## src/rtl/regfile_pkg.sv

```systemverilog
// Types and constants shared by the regfile sequencer and the regfile itself.
package regfile_pkg;

  localparam int unsigned NIBBLE_W  = 4;
  localparam int unsigned REG_COUNT = 16;

  // Sequencer states; the encoding is fixed so LEDs and debug taps stay stable.
  typedef enum logic [2:0] {
    StIdle   = 3'd0,
    StLoad1  = 3'd1,
    StWait2  = 3'd2,
    StLoad2  = 3'd3,
    StSettle = 3'd4,
    StExec   = 3'd5,
    StDone   = 3'd6
  } seq_state_e;

endpackage

```

## src/rtl/btn_debounce.sv

```systemverilog
// Button conditioner: 2-flop synchronizer, stability counter and a one-cycle
// press pulse on the rising edge of the debounced level.
module btn_debounce #(
  parameter int unsigned DEB_CYCLES = 4
) (
  input  logic clk,
  input  logic rst_n,
  input  logic btn,
  output logic press
);

  logic       sync1_q, sync2_q;
  logic       level_q, level_d;
  logic [7:0] cnt_q, cnt_d;
  logic       press_q, press_d;

  // Synchronizer resets high so a button held through reset cannot fire.
  always_ff @(posedge clk or negedge rst_n) begin
    if (!rst_n) begin
      sync1_q <= 1'b1;
      sync2_q <= 1'b1;
    end else begin
      sync1_q <= btn;
      sync2_q <= sync1_q;
    end
  end

  // Level follows the synchronized input only after DEB_CYCLES differing samples.
  always_comb begin
    level_d = level_q;
    cnt_d   = '0;
    press_d = 1'b0;
    if (sync2_q != level_q) begin
      if (cnt_q == 8'(DEB_CYCLES - 1)) begin
        level_d = sync2_q;
        press_d = sync2_q;
      end else begin
        cnt_d = cnt_q + 8'd1;
      end
    end
  end

  // Debounce state and registered press pulse.
  always_ff @(posedge clk or negedge rst_n) begin
    if (!rst_n) begin
      level_q <= 1'b1;
      cnt_q   <= '0;
      press_q <= 1'b0;
    end else begin
      level_q <= level_d;
      cnt_q   <= cnt_d;
      press_q <= press_d;
    end
  end

  assign press = press_q;

endmodule

```

## src/rtl/regfile_seq_ctrl.sv

```systemverilog
// Two-press sequencer driving the nibble regfile's load strobes, bus and write
// enable, with a WAIT2 timeout and LED status outputs.
module regfile_seq_ctrl
  import regfile_pkg::*;
#(
  parameter int unsigned DEB_CYCLES = 4,
  parameter int unsigned TIMEOUT    = 1000
) (
  input  logic                clk,
  input  logic                rst_n,
  input  logic                btn_next,
  input  logic [NIBBLE_W-1:0] sw,
  input  logic                op_write,
  output logic [NIBBLE_W-1:0] no,
  output logic                push1,
  output logic                push2,
  output logic                push3,
  output logic                push4,
  output logic                wenable,
  output logic                busy,
  output logic                read_valid,
  output logic                done,
  output logic                err
);

  logic                press;
  seq_state_e          state_q, state_d;
  logic [NIBBLE_W-1:0] nib_q, nib_d;
  logic                op_q, op_d;
  logic [15:0]         tmo_q, tmo_d;
  logic                err_d;

  logic [NIBBLE_W-1:0] no_q, no_d;
  logic                push1_q, push2_q, push3_q, push4_q;
  logic                push1_d, push2_d, push3_d, push4_d;
  logic                wen_q, wen_d, busy_q, busy_d, rv_q, rv_d, done_q, done_d, err_q;

  btn_debounce #(
    .DEB_CYCLES(DEB_CYCLES)
  ) u_btn_next (
    .clk  (clk),
    .rst_n(rst_n),
    .btn  (btn_next),
    .press(press)
  );

  // Next-state logic; presses outside IDLE and WAIT2 are simply dropped.
  always_comb begin
    state_d = state_q;
    nib_d   = nib_q;
    op_d    = op_q;
    tmo_d   = tmo_q;
    err_d   = 1'b0;
    case (state_q)
      StIdle: begin
        if (press) begin
          nib_d   = sw;
          op_d    = op_write;
          state_d = StLoad1;
        end
      end
      StLoad1: begin
        tmo_d   = '0;
        state_d = StWait2;
      end
      StWait2: begin
        tmo_d = tmo_q + 16'd1;
        // A press coinciding with the timeout still completes the transaction.
        if (press) begin
          nib_d   = sw;
          state_d = StLoad2;
        end else if (tmo_q == 16'(TIMEOUT - 1)) begin
          state_d = StIdle;
          err_d   = 1'b1;
        end
      end
      StLoad2:  state_d = StSettle;
      StSettle: state_d = StExec;
      StExec:   state_d = StDone;
      StDone:   state_d = StIdle;
      default:  state_d = StIdle;
    endcase
  end

  // Outputs are decoded from the next state so they register alongside it.
  always_comb begin
    no_d    = no_q;
    if (state_d == StLoad1 || state_d == StLoad2) begin
      no_d = nib_d;
    end
    push1_d = (state_d == StLoad1) && !op_d;
    push3_d = (state_d == StLoad1) && op_d;
    push2_d = (state_d == StLoad2) && !op_d;
    push4_d = (state_d == StLoad2) && op_d;
    wen_d   = (state_d == StExec) && op_d;
    rv_d    = (state_d == StExec) && !op_d;
    busy_d  = (state_d != StIdle);
    done_d  = (state_d == StDone);
  end

  // State and registered outputs; reset aborts any transaction with no write.
  always_ff @(posedge clk or negedge rst_n) begin
    if (!rst_n) begin
      state_q <= StIdle;
      nib_q   <= '0;
      op_q    <= 1'b0;
      tmo_q   <= '0;
      no_q    <= '0;
      push1_q <= 1'b0;
      push2_q <= 1'b0;
      push3_q <= 1'b0;
      push4_q <= 1'b0;
      wen_q   <= 1'b0;
      busy_q  <= 1'b0;
      rv_q    <= 1'b0;
      done_q  <= 1'b0;
      err_q   <= 1'b0;
    end else begin
      state_q <= state_d;
      nib_q   <= nib_d;
      op_q    <= op_d;
      tmo_q   <= tmo_d;
      no_q    <= no_d;
      push1_q <= push1_d;
      push2_q <= push2_d;
      push3_q <= push3_d;
      push4_q <= push4_d;
      wen_q   <= wen_d;
      busy_q  <= busy_d;
      rv_q    <= rv_d;
      done_q  <= done_d;
      err_q   <= err_d;
    end
  end

  assign no         = no_q;
  assign push1      = push1_q;
  assign push2      = push2_q;
  assign push3      = push3_q;
  assign push4      = push4_q;
  assign wenable    = wen_q;
  assign busy       = busy_q;
  assign read_valid = rv_q;
  assign done       = done_q;
  assign err        = err_q;

endmodule

```

## config.mk

```make
export PLATFORM = ihp-sg13g2
export DESIGN_NAME = regfile_seq_ctrl
export DESIGN_NICKNAME = d
export VERILOG_FILES = /design/src/rtl/regfile_pkg.sv /design/src/rtl/btn_debounce.sv /design/src/rtl/regfile_seq_ctrl.sv
export SDC_FILE = /design/constraint.sdc
export NUM_CORES = 1
export LEC_CHECK = 0
export BUFFER_PORTS_ARGS = -buffer_cell sg13g2_buf_2
export CORE_AREA = 25 25 113 116
export CTS_BUF_LIST = sg13g2_buf_8
export DETAILED_ROUTE_END_ITERATION = 8
export DIE_AREA = 0 0 138 141
export PLACE_DENSITY = 0.7
export SLEW_MARGIN = 15
export SYNTH_ARGS = -nofsm -noshare
export SYNTH_HDL_FRONTEND = slang
export SYNTH_SLANG_ARGS = --single-unit
```

## constraint.sdc

```tcl
create_clock -name clk -period 3 [get_ports clk]
set_input_delay 0.6 -clock clk [delete_from_list [all_inputs] [get_ports clk]]
set_output_delay 0.6 -clock clk [all_outputs]
set_load 0.1 [all_outputs]
```

==> results of run 1 <==
==> flip-flops by register name, indices dropped and copies added, names as in the netlist <==
register and cells:
push3 1, u_btn_next.cnt_q 8, u_btn_next.press 1, state_q 3, busy 1, wenable 1, op_q 1, push2 1
u_btn_next.sync2_q 1, u_btn_next.level_q 1, tmo_q 16, push1 1, no 4, err 1, done 1, push4 1
u_btn_next.sync1_q 1, read_valid 1
==> path summary, 6_finish.rpt <==
path	from	to	slack (ns)	cells past startpoint
worst max register to register	state_q[1]	tmo_q[7]	1.74	5
worst max-delay path	rst_n	tmo_q[3]	1.71	4
worst min-delay path	u_btn_next.sync1_q	u_btn_next.sync2_q	0.19	0
min in group asynchronous	rst_n	u_btn_next.cnt_q[2]	0.80	2
worst min register to register	u_btn_next.sync1_q	u_btn_next.sync2_q	0.19	0
max in group clk	state_q[1]	tmo_q[7]	1.74	5
==> area by class of cell <==
| class | instances | area share [%] |
|---|---|---|
| flip-flops and latches | 45 | 52.1 |
| repair buffers | 32 | 6.35 |
| clock buffers | 9 | 5.02 |
| multi-input cells | 139 | 34.4 |
| clock inverters | 3 | 0.386 |
| inverters | 13 | 1.67 |
==> routing by layer <==
layer | track usage [%] | up-vias | share of wire, %
Metal4 | 0 | 0 | 2.1
Metal5 | 0 | - | 0
Metal2 | 10.4 | 688 | 54
Metal1 | - | 825 | -
Metal3 | 6.50 | 24 | 44
==> logic make-up (layout without fill, tap and decap cells) <==
group / count (synthesis) / count (layout)
compound gates: 33 / 33
xor+xnor: 9 / 9
buf+inv: 17 / 57
flops: 45 / 45
mux: 7 / 7
simple gates: 90 / 90
==> Yosys cell counts, types with 5 or more instances <==
library cell / instances
a21o_1: 10
nand3_1: 12
nor4_1: 8
xor2_1: 6
o21ai_1: 15
nand4_1: 6
inv_1: 13
nand2_1: 10
dfrbpq_1: 45
nand2b_1: 5
nor3_1: 9
a21oi_1: 5
mux2_1: 7
nor2_1: 18
==> stage by stage <==
step                      util, %  cells
final                        55.7    241
after global routing         55.7    241
after CTS                    55.7    241
after detailed placement     52.7    229
after global placement       52.7    229
after floorplan                 -    201
==> power groups by stage <==
stage | clock, mW | sequential (mW) | combinational, mW
2_1_floorplan | 0 | 1.10 | 0.210
3_3_place_gp | 0 | 1.01 | 0.402
3_5_place_dp | 0 | 1.01 | 0.403
4_1_cts | 0.374 | 0.999 | 0.407
5_1_grt | 0.399 | 1.01 | 0.446
6_report | 0.365 | 1.00 | 0.405
==> flow_metrics.tcl, run 1 <==
set metrics [dict create \
    status "finished clean" \
    grt_pass1_vias 1580 \
    root_buffer "buf_8" \
    nNetsFinal 248 \
    cp_cell_sequence "buf_2, buf_1, buf_1, buf_1" \
    syn_inst 201 \
    placeableCoreArea_um2 7600 \
    drv_fanout 0 \
    p_int_mw 1.29 \
    routed-wl-metal4_um 116 \
    cts_setup_buffers 0 \
    cp-start-kind "primary input" \
    ioPinCount 21 \
    die_h_um 141 \
    numCtsBuffers 9 \
    syn_nets 209 \
    hold_violations 0 \
    max_freq_mhz 775 \
    grt_overflow_total 0 \
    synth_top_cells_by_area "dfrbpq_1 (58%), o21ai_1 (3.6%), nor2_1 (3.5%), a21o_1 (3.4%), mux2_1 (3.4%)" \
    seqPwrFrac_pct 56.5 \
    critPathArrivalTime_ns 1.29 \
    slowest_delay_ns 0.21 \
    wl_per_cell_um 23.2 \
    cts_resized 0 \
    num_tap_cells 0 \
    die-area_um2 19500 \
    cts.sinks 45 \
    drt_iter0_drc 109 \
    min_period_ns 1.29 \
    io_buffers 20 \
    drtAntennaViolNets 0 \
    synth_compound_area_share_pct 9.05 \
    final_cell_mix "dfrbpq_1 (45), buf_2 (20), nor2_1 (18), inv_1 (16), o21ai_1 (15)" \
    drive_above_1_share_pct 13.3 \
    p_total_mw 1.77 \
    tightest_slew_ns 0.325 \
    yosys.area_share.simple_pct 22.7 \
    synth.distinct_cells 28 \
    synth_comb_area_leader "simple AND/OR/NAND/NOR gates" \
    finalSetupViolCount 0 \
    vias 1537 \
    initial_core_util_pct 49.6 \
    power.share.clock_pct 20.6 \
    placed_area_um2 4000 \
    drt_drc_violations_left 0 \
    grt_usage_pct 4.11 \
    cts_buffer_depth 2 \
    die_w_um 138 \
    clkTransAtPathRegs_ns 0.03 \
    power.density_nw_per_um2 419 \
    clock_latency_ns 0.17 \
    num_rows 23 \
    path_delay_family "buffers and inverters" \
    postLayoutCellArea_um2 4230 \
    cts_tree "built" \
    layout_setup_ws_ns 1.71 \
    crit_fanout 8 \
    vdd_ir_drop_max_mv 1.83 \
    ys_warn_count 1 \
    syn_to_final_growth_pct 12.2 \
    synth_top_area_share_pct 58.5 \
    grt_max_degree 9 \
    cellLeakagePower_nw 232 \
    p_sw_mw 0.478 \
    hold_path_class "register to register" \
    relSlewSlack_pct 87.0 \
    synthFlopType "dfrbpq_1" \
    hpwl_mm 4.21 \
    swShare_pct 27.0 \
    htreeDepth 3 \
    wl_metal2_mm 3.02 \
    synthMuxAreaShare_pct 3.37 \
    finalClockSkew_ns 0.00297 \
    firstDrtPassIters 4 \
    multi_input_area_um2 1460 \
    place.gp.congestion 0.462 \
    period_share_pct 43.0 \
    diodes 0 \
    cpMostUsedCell "buf_1" \
    pwr-share-comb_pct 22.9 \
    synth_area_per_cell_um2 18.7 \
    worstSetupPathType "primary input to asynchronous set/reset pin" \
    cts_hold_buf 0 \
    ys_ff_latch 45 \
    seqCellArea_um2 2200 \
    synth-xor-area-share_pct 3.47 \
    rsz0062_at_grt "no" \
    cp_data_required_time_ns 3.00 \
    dp_slack_ns 1.50 \
    fillers 409 \
    crit_buf_inv 4 \
    grt_pass1_wl_mm 9.23 \
    crit_path_top_delay_cell "buf_1" \
    antenna_found_initial 0 \
    ys_seq_area_share_pct 58.5 \
    slew_viol_final 0 \
    metal3_length_mm 2.46 \
    hold_ws_ns 0.193 \
    synth_top_area_cell "dfrbpq_1" \
    totalWireLength_mm 5.60 \
    worst_setup_path_end_kind "asynchronous set/reset pin" \
    maxCapViolCount 0 \
    tns_ns 0 \
    final_common_cell "dfrbpq_1" \
    syn_area_um2 3770 \
    viasPerCell 6.38 \
]
Power figures use the tool's default switching activity.
==> run 2: changes to the inputs <==
PLACE_DENSITY = 0.73   (was 0.7)
clock period = 1.1 ns   (was 3 ns; I/O delays follow)
==> run 2 against run 1 <==
  * The flow now finishes with violations (negative setup slack)
  * Sequential cell count is the same
  * Largest cell class unchanged
  * Highest routed layer unchanged
  * Utilization grew 2.7 points
  * Critical path depth grew 2
  * Wire length grew 12%
  * Non-clock buffer count grew 19
  * Power grew to 2.8 times the previous value
  * Design area grew 4.9%
  * Clock power grew to 2.7 times the previous value
  * Sequential share of layout area shrank 2.5 points
  * Sequential power grew to 2.7 times the previous value
  * Count of clock-buffer cells in the layout is the same
==> flow_metrics.tcl, run 2 (synthesis results as in run 1) <==
set metrics [dict create \
    fin_cells 260 \
    final_common_cell "dfrbpq_1" \
    hpwl_mm 4.52 \
    drt_iter0_drc 137 \
    worstSetupPathType "register to register" \
    largest_reg_flops 16 \
    drv_fanout 0 \
    htreeDepth 3 \
    clock_latency_ns 0.17 \
    tightest_slew_ns 0.314 \
    grt_max_degree 9 \
    utilization_pct 58.4 \
    ioPinCount 21 \
    cts_buffer_depth 2 \
    grt_pass1_wl_mm 9.97 \
    initial_core_util_pct 49.6 \
    maxCapViolCount 0 \
    worst_setup_path_end_kind "register" \
    relSlewSlack_pct 87.5 \
    hold_violations 0 \
    totalWireLength_mm 6.30 \
    cellLeakagePower_nw 219 \
    cp-start-kind "register" \
    crit_path_top_delay_cell "dfrbpq_1" \
    die_w_um 138 \
    cts.sinks 45 \
    violations "negative setup slack" \
    regMostFlops "tmo_q" \
    cp_data_required_time_ns 1.15 \
    slew_viol_final 0 \
    grt_pass1_vias 1648 \
    hold_path_class "primary input to register" \
    syn_to_final_growth_pct 17.7 \
    num_rows 23 \
    drive_above_1_share_pct 16.9 \
    finalClockSkew_ns 0.00444 \
    die-area_um2 19500 \
    critPathArrivalTime_ns 1.16 \
    nNetsFinal 267 \
    min_period_ns 1.11 \
    final_cell_mix "dfrbpq_1 (45), buf_2 (24), buf_1 (22), nor2_1 (17), inv_1 (16)" \
    crit_buf_inv 2 \
    crit_cells 6 \
    path_delay_family "simple AND/OR/NAND/NOR gates" \
    crit_fanout 5 \
    wl_per_cell_um 24.2 \
    viasPerCell 6.28 \
    worst-r2r-cell-count 6 \
    cp_cell_sequence "nand4_1, buf_4, nor4_2, buf_1, o21ai_1, mux2_1" \
    root_buffer "buf_8" \
    die_h_um 141 \
    antenna_found_initial 0 \
    vdd_ir_drop_max_mv 7.01 \
    numCtsBuffers 9 \
    drt_drc_violations_left 0 \
    place.gp.congestion 0.463 \
    drtAntennaViolNets 0 \
    cts_tree "built" \
    dp_cells 243 \
    grt_overflow_total 0 \
    io_buffers 20 \
    slowest_delay_ns 0.22 \
    period_share_pct 101 \
    status "finished, violations left" \
    finalSetupViolCount 1 \
    grt_usage_pct 4.49 \
    power.density_nw_per_um2 1120 \
    num_tap_cells 0 \
    vias 1634 \
    max_freq_mhz 901 \
    placeableCoreArea_um2 7600 \
    cts_hold_buf 0 \
    hold_ws_ns 0.163 \
    firstDrtPassIters 4 \
    layout_setup_ws_ns -0.00967 \
    hold_depth 2 \
    dp_slack_ns 0.00915 \
    diodes 0 \
    clkTransAtPathRegs_ns 0.03 \
]
[run 2: metrics by stage]
stage / cell area, um2 / total power [mW] / setup TNS, ns
CTS: 4360 / 5.00 / 0
global placement: 4140 / 3.95 / 0
global route: 4440 / 5.21 / -0.138
detailed placement: 4140 / 3.97 / 0
floorplan: 3770 / 3.57 / 0
finish: 4440 / 4.98 / -0.00967
[run 2: power by group]
group          switching [mW]  internal, mW
combinational           0.835         0.423
sequential              0.140          2.58
clock                   0.395         0.609
total                    1.37          3.61
[run 2: routing by layer]
metal	up-vias	GRT usage [%]	routed length, um	part of all wire (%)
Metal1	865	-	-	-
Metal4	0	0	150	2.4
Metal2	739	12.3	3520	56
Metal3	30	6.38	2620	42
Metal5	-	0	0	0
[run 2: layout make-up]
cell class	count	area, um2
sequential	45	2200
fill	408	3160
inverter	13	70.8
multi-input combinational	139	1470
clock inverter	3	16.3
clock buffer	9	212
timing repair buffer	51	459
[run 2: worst paths after layout]
check                      slack, ns             endpoint               start
setup / recovery               -0.01            tmo_q[14]            tmo_q[1]
hold / removal                  0.16   u_btn_next.sync1_q            btn_next
setup reg to reg               -0.01            tmo_q[14]            tmo_q[1]
hold reg to reg                 0.19   u_btn_next.sync2_q  u_btn_next.sync1_q
max in group asynchronous       0.49  u_btn_next.cnt_q[6]               rst_n
min in group asynchronous       0.31   u_btn_next.level_q               rst_n
[run 2: timing repair]
item,4_1_cts,5_1_grt
setup buffers,0,5
gates resized for setup,0,5
endpoints found under the setup margin,1,12
pin swaps,1,3
==> run 3: changes to the inputs <==
REMOVE_ABC_BUFFERS = 1   (was default)
==> run 3 against run 2 <==
  * Largest power group unchanged
  * The run now ends clean
  * Fmax grew 4.7%
  * Sequential cell count is the same
  * Global-route usage about the same
  * Wire length decreased by 1.7%
  * Clock skew fell by 0.0014 ns
==> flow_metrics.tcl, run 3 (synthesis results as in run 1) <==
set metrics [dict create \
    status "finished clean" \
    initial_core_util_pct 49.6 \
    viasPerCell 6.12 \
    tightest_slew_ns 0.321 \
    cts_hold_buf 0 \
    grt_max_degree 9 \
    ioPinCount 21 \
    htreeDepth 3 \
    worst_setup_path_end_kind "register" \
    period_share_pct 96.3 \
    crit_path_start "tmo_q[2]" \
    firstDrtPassIters 4 \
    crit_fanout 8 \
    nNetsFinal 264 \
    power.density_nw_per_um2 1140 \
    num_tap_cells 0 \
    grt_pass1_wl_mm 9.78 \
    drive_above_1_share_pct 18.3 \
    diodes 0 \
    p_total_mw 5.02 \
    hold_path_class "primary input to register" \
    slew_viol_final 0 \
    fillers 393 \
    placeableCoreArea_um2 7600 \
    root_buffer "buf_8" \
    min_period_ns 1.06 \
    num_rows 23 \
    cp-start-kind "register" \
    cts.sinks 45 \
    grt_usage_pct 4.49 \
    vias 1573 \
    hold_violations 0 \
    vdd_ir_drop_max_mv 8.25 \
    regMostFlops "tmo_q" \
    cts_buffer_depth 2 \
    drt_iter0_drc 154 \
    grt_overflow_total 0 \
    critPathArrivalTime_ns 1.12 \
    die-area_um2 19500 \
    holdCritStartpoint "btn_next" \
    totalWireLength_mm 6.19 \
    relSlewSlack_pct 87.2 \
    numCtsBuffers 9 \
    maxCapViolCount 0 \
    worstSetupPathType "register to register" \
    fin_cells 257 \
    die_h_um 141 \
    drtAntennaViolNets 0 \
    cts_tree "built" \
    largest_reg_flops 16 \
    grt_pass1_vias 1589 \
    syn_to_final_growth_pct 17.3 \
    final_common_cell "dfrbpq_1" \
    dp_cells 243 \
    place.gp.congestion 0.475 \
    die_w_um 138 \
    clock_latency_ns 0.17 \
    layout_setup_ws_ns 0.0403 \
    finalClockSkew_ns 0.00302 \
    cellLeakagePower_nw 224 \
    r2r_start "tmo_q[2]" \
    antenna_found_initial 0 \
    wl_per_cell_um 24.1 \
    clkTransAtPathRegs_ns 0.03 \
    io_buffers 20 \
    max_freq_mhz 944 \
    final_cell_mix "dfrbpq_1 (45), buf_2 (28), nor2_1 (17), inv_1 (16), buf_1 (16)" \
    drt_drc_violations_left 0 \
    finalSetupViolCount 0 \
    drv_fanout 0 \
    cp_data_required_time_ns 1.16 \
    hpwl_mm 4.68 \
    hold_ws_ns 0.153 \
    dp_slack_ns 0.0435 \
]
[run 3: changes by cell type in the layout (fill, tap and decap cells not counted)]
cell	previous run	this run
nor4_1	7	6
nor4_2	2	3
nand2_1	9	10
buf_4	4	3
buf_2	24	28
buf_1	22	16
nand2_2	1	0
[run 3: area by class of cell]
type / instances / area, um2 / share of cell area, %
sequential: 45 / 2200 / 49.9
timing repair buffer: 48 / 437 / 9.89
clock buffer: 9 / 212 / 4.80
clock inverter: 3 / 16.3 / 0.369
multi-input combinational: 139 / 1480 / 33.5
inverter: 13 / 70.8 / 1.60
[run 3: path summary, 6_finish.rpt]
check / to / slack, ns / cells past startpoint
max in group asynchronous: state_q[1] / 0.53 / 3
max reg2reg: tmo_q[12] / 0.04 / 5
min reg2reg: u_btn_next.sync2_q / 0.19 / 0
min in group asynchronous: u_btn_next.sync1_q / 0.26 / 1
max: tmo_q[12] / 0.04 / 5
min: u_btn_next.sync1_q / 0.15 / 2
[run 3: through the flow]
| step | TNS [ns] | util, % | area, um2 |
|---|---|---|---|
| 2_1_floorplan | 0 | - | 3730 |
| 3_3_place_gp | 0 | 54.6 | 4140 |
| 3_5_place_dp | 0 | 54.6 | 4140 |
| 4_1_cts | 0 | 57.6 | 4370 |
| 5_1_grt | -0.0135 | 58.2 | 4420 |
| 6_report | 0 | 58.2 | 4420 |
[run 3: where the power goes]
group	switching (mW)	internal [mW]
Combinational	0.843	0.458
Sequential	0.134	2.58
Clock	0.399	0.609
Total	1.38	3.65
[run 3: critical path, cell delays in order (launching register included)]
cell      delay, ns
dfrbpq_1       0.22
nand3_1        0.11
buf_2          0.15
or4_1          0.25
nor4_1         0.12
a21o_1         0.10
[run 3: routing by layer]
metal   vias to the layer above  routed length [um]  track usage, %  part of all wire, %
Metal5                        -                   0               0                    0
Metal4                        0                 147           0.188                  2.4
Metal3                       25                2440            6.18                   39
Metal2                      686                3610            12.4                   58
Metal1                      862                   -               -                    -
[run 3: timing repair]
item,CTS,global route
resized for setup,0,3
setup endpoints to repair,0,6
setup buffers,0,2
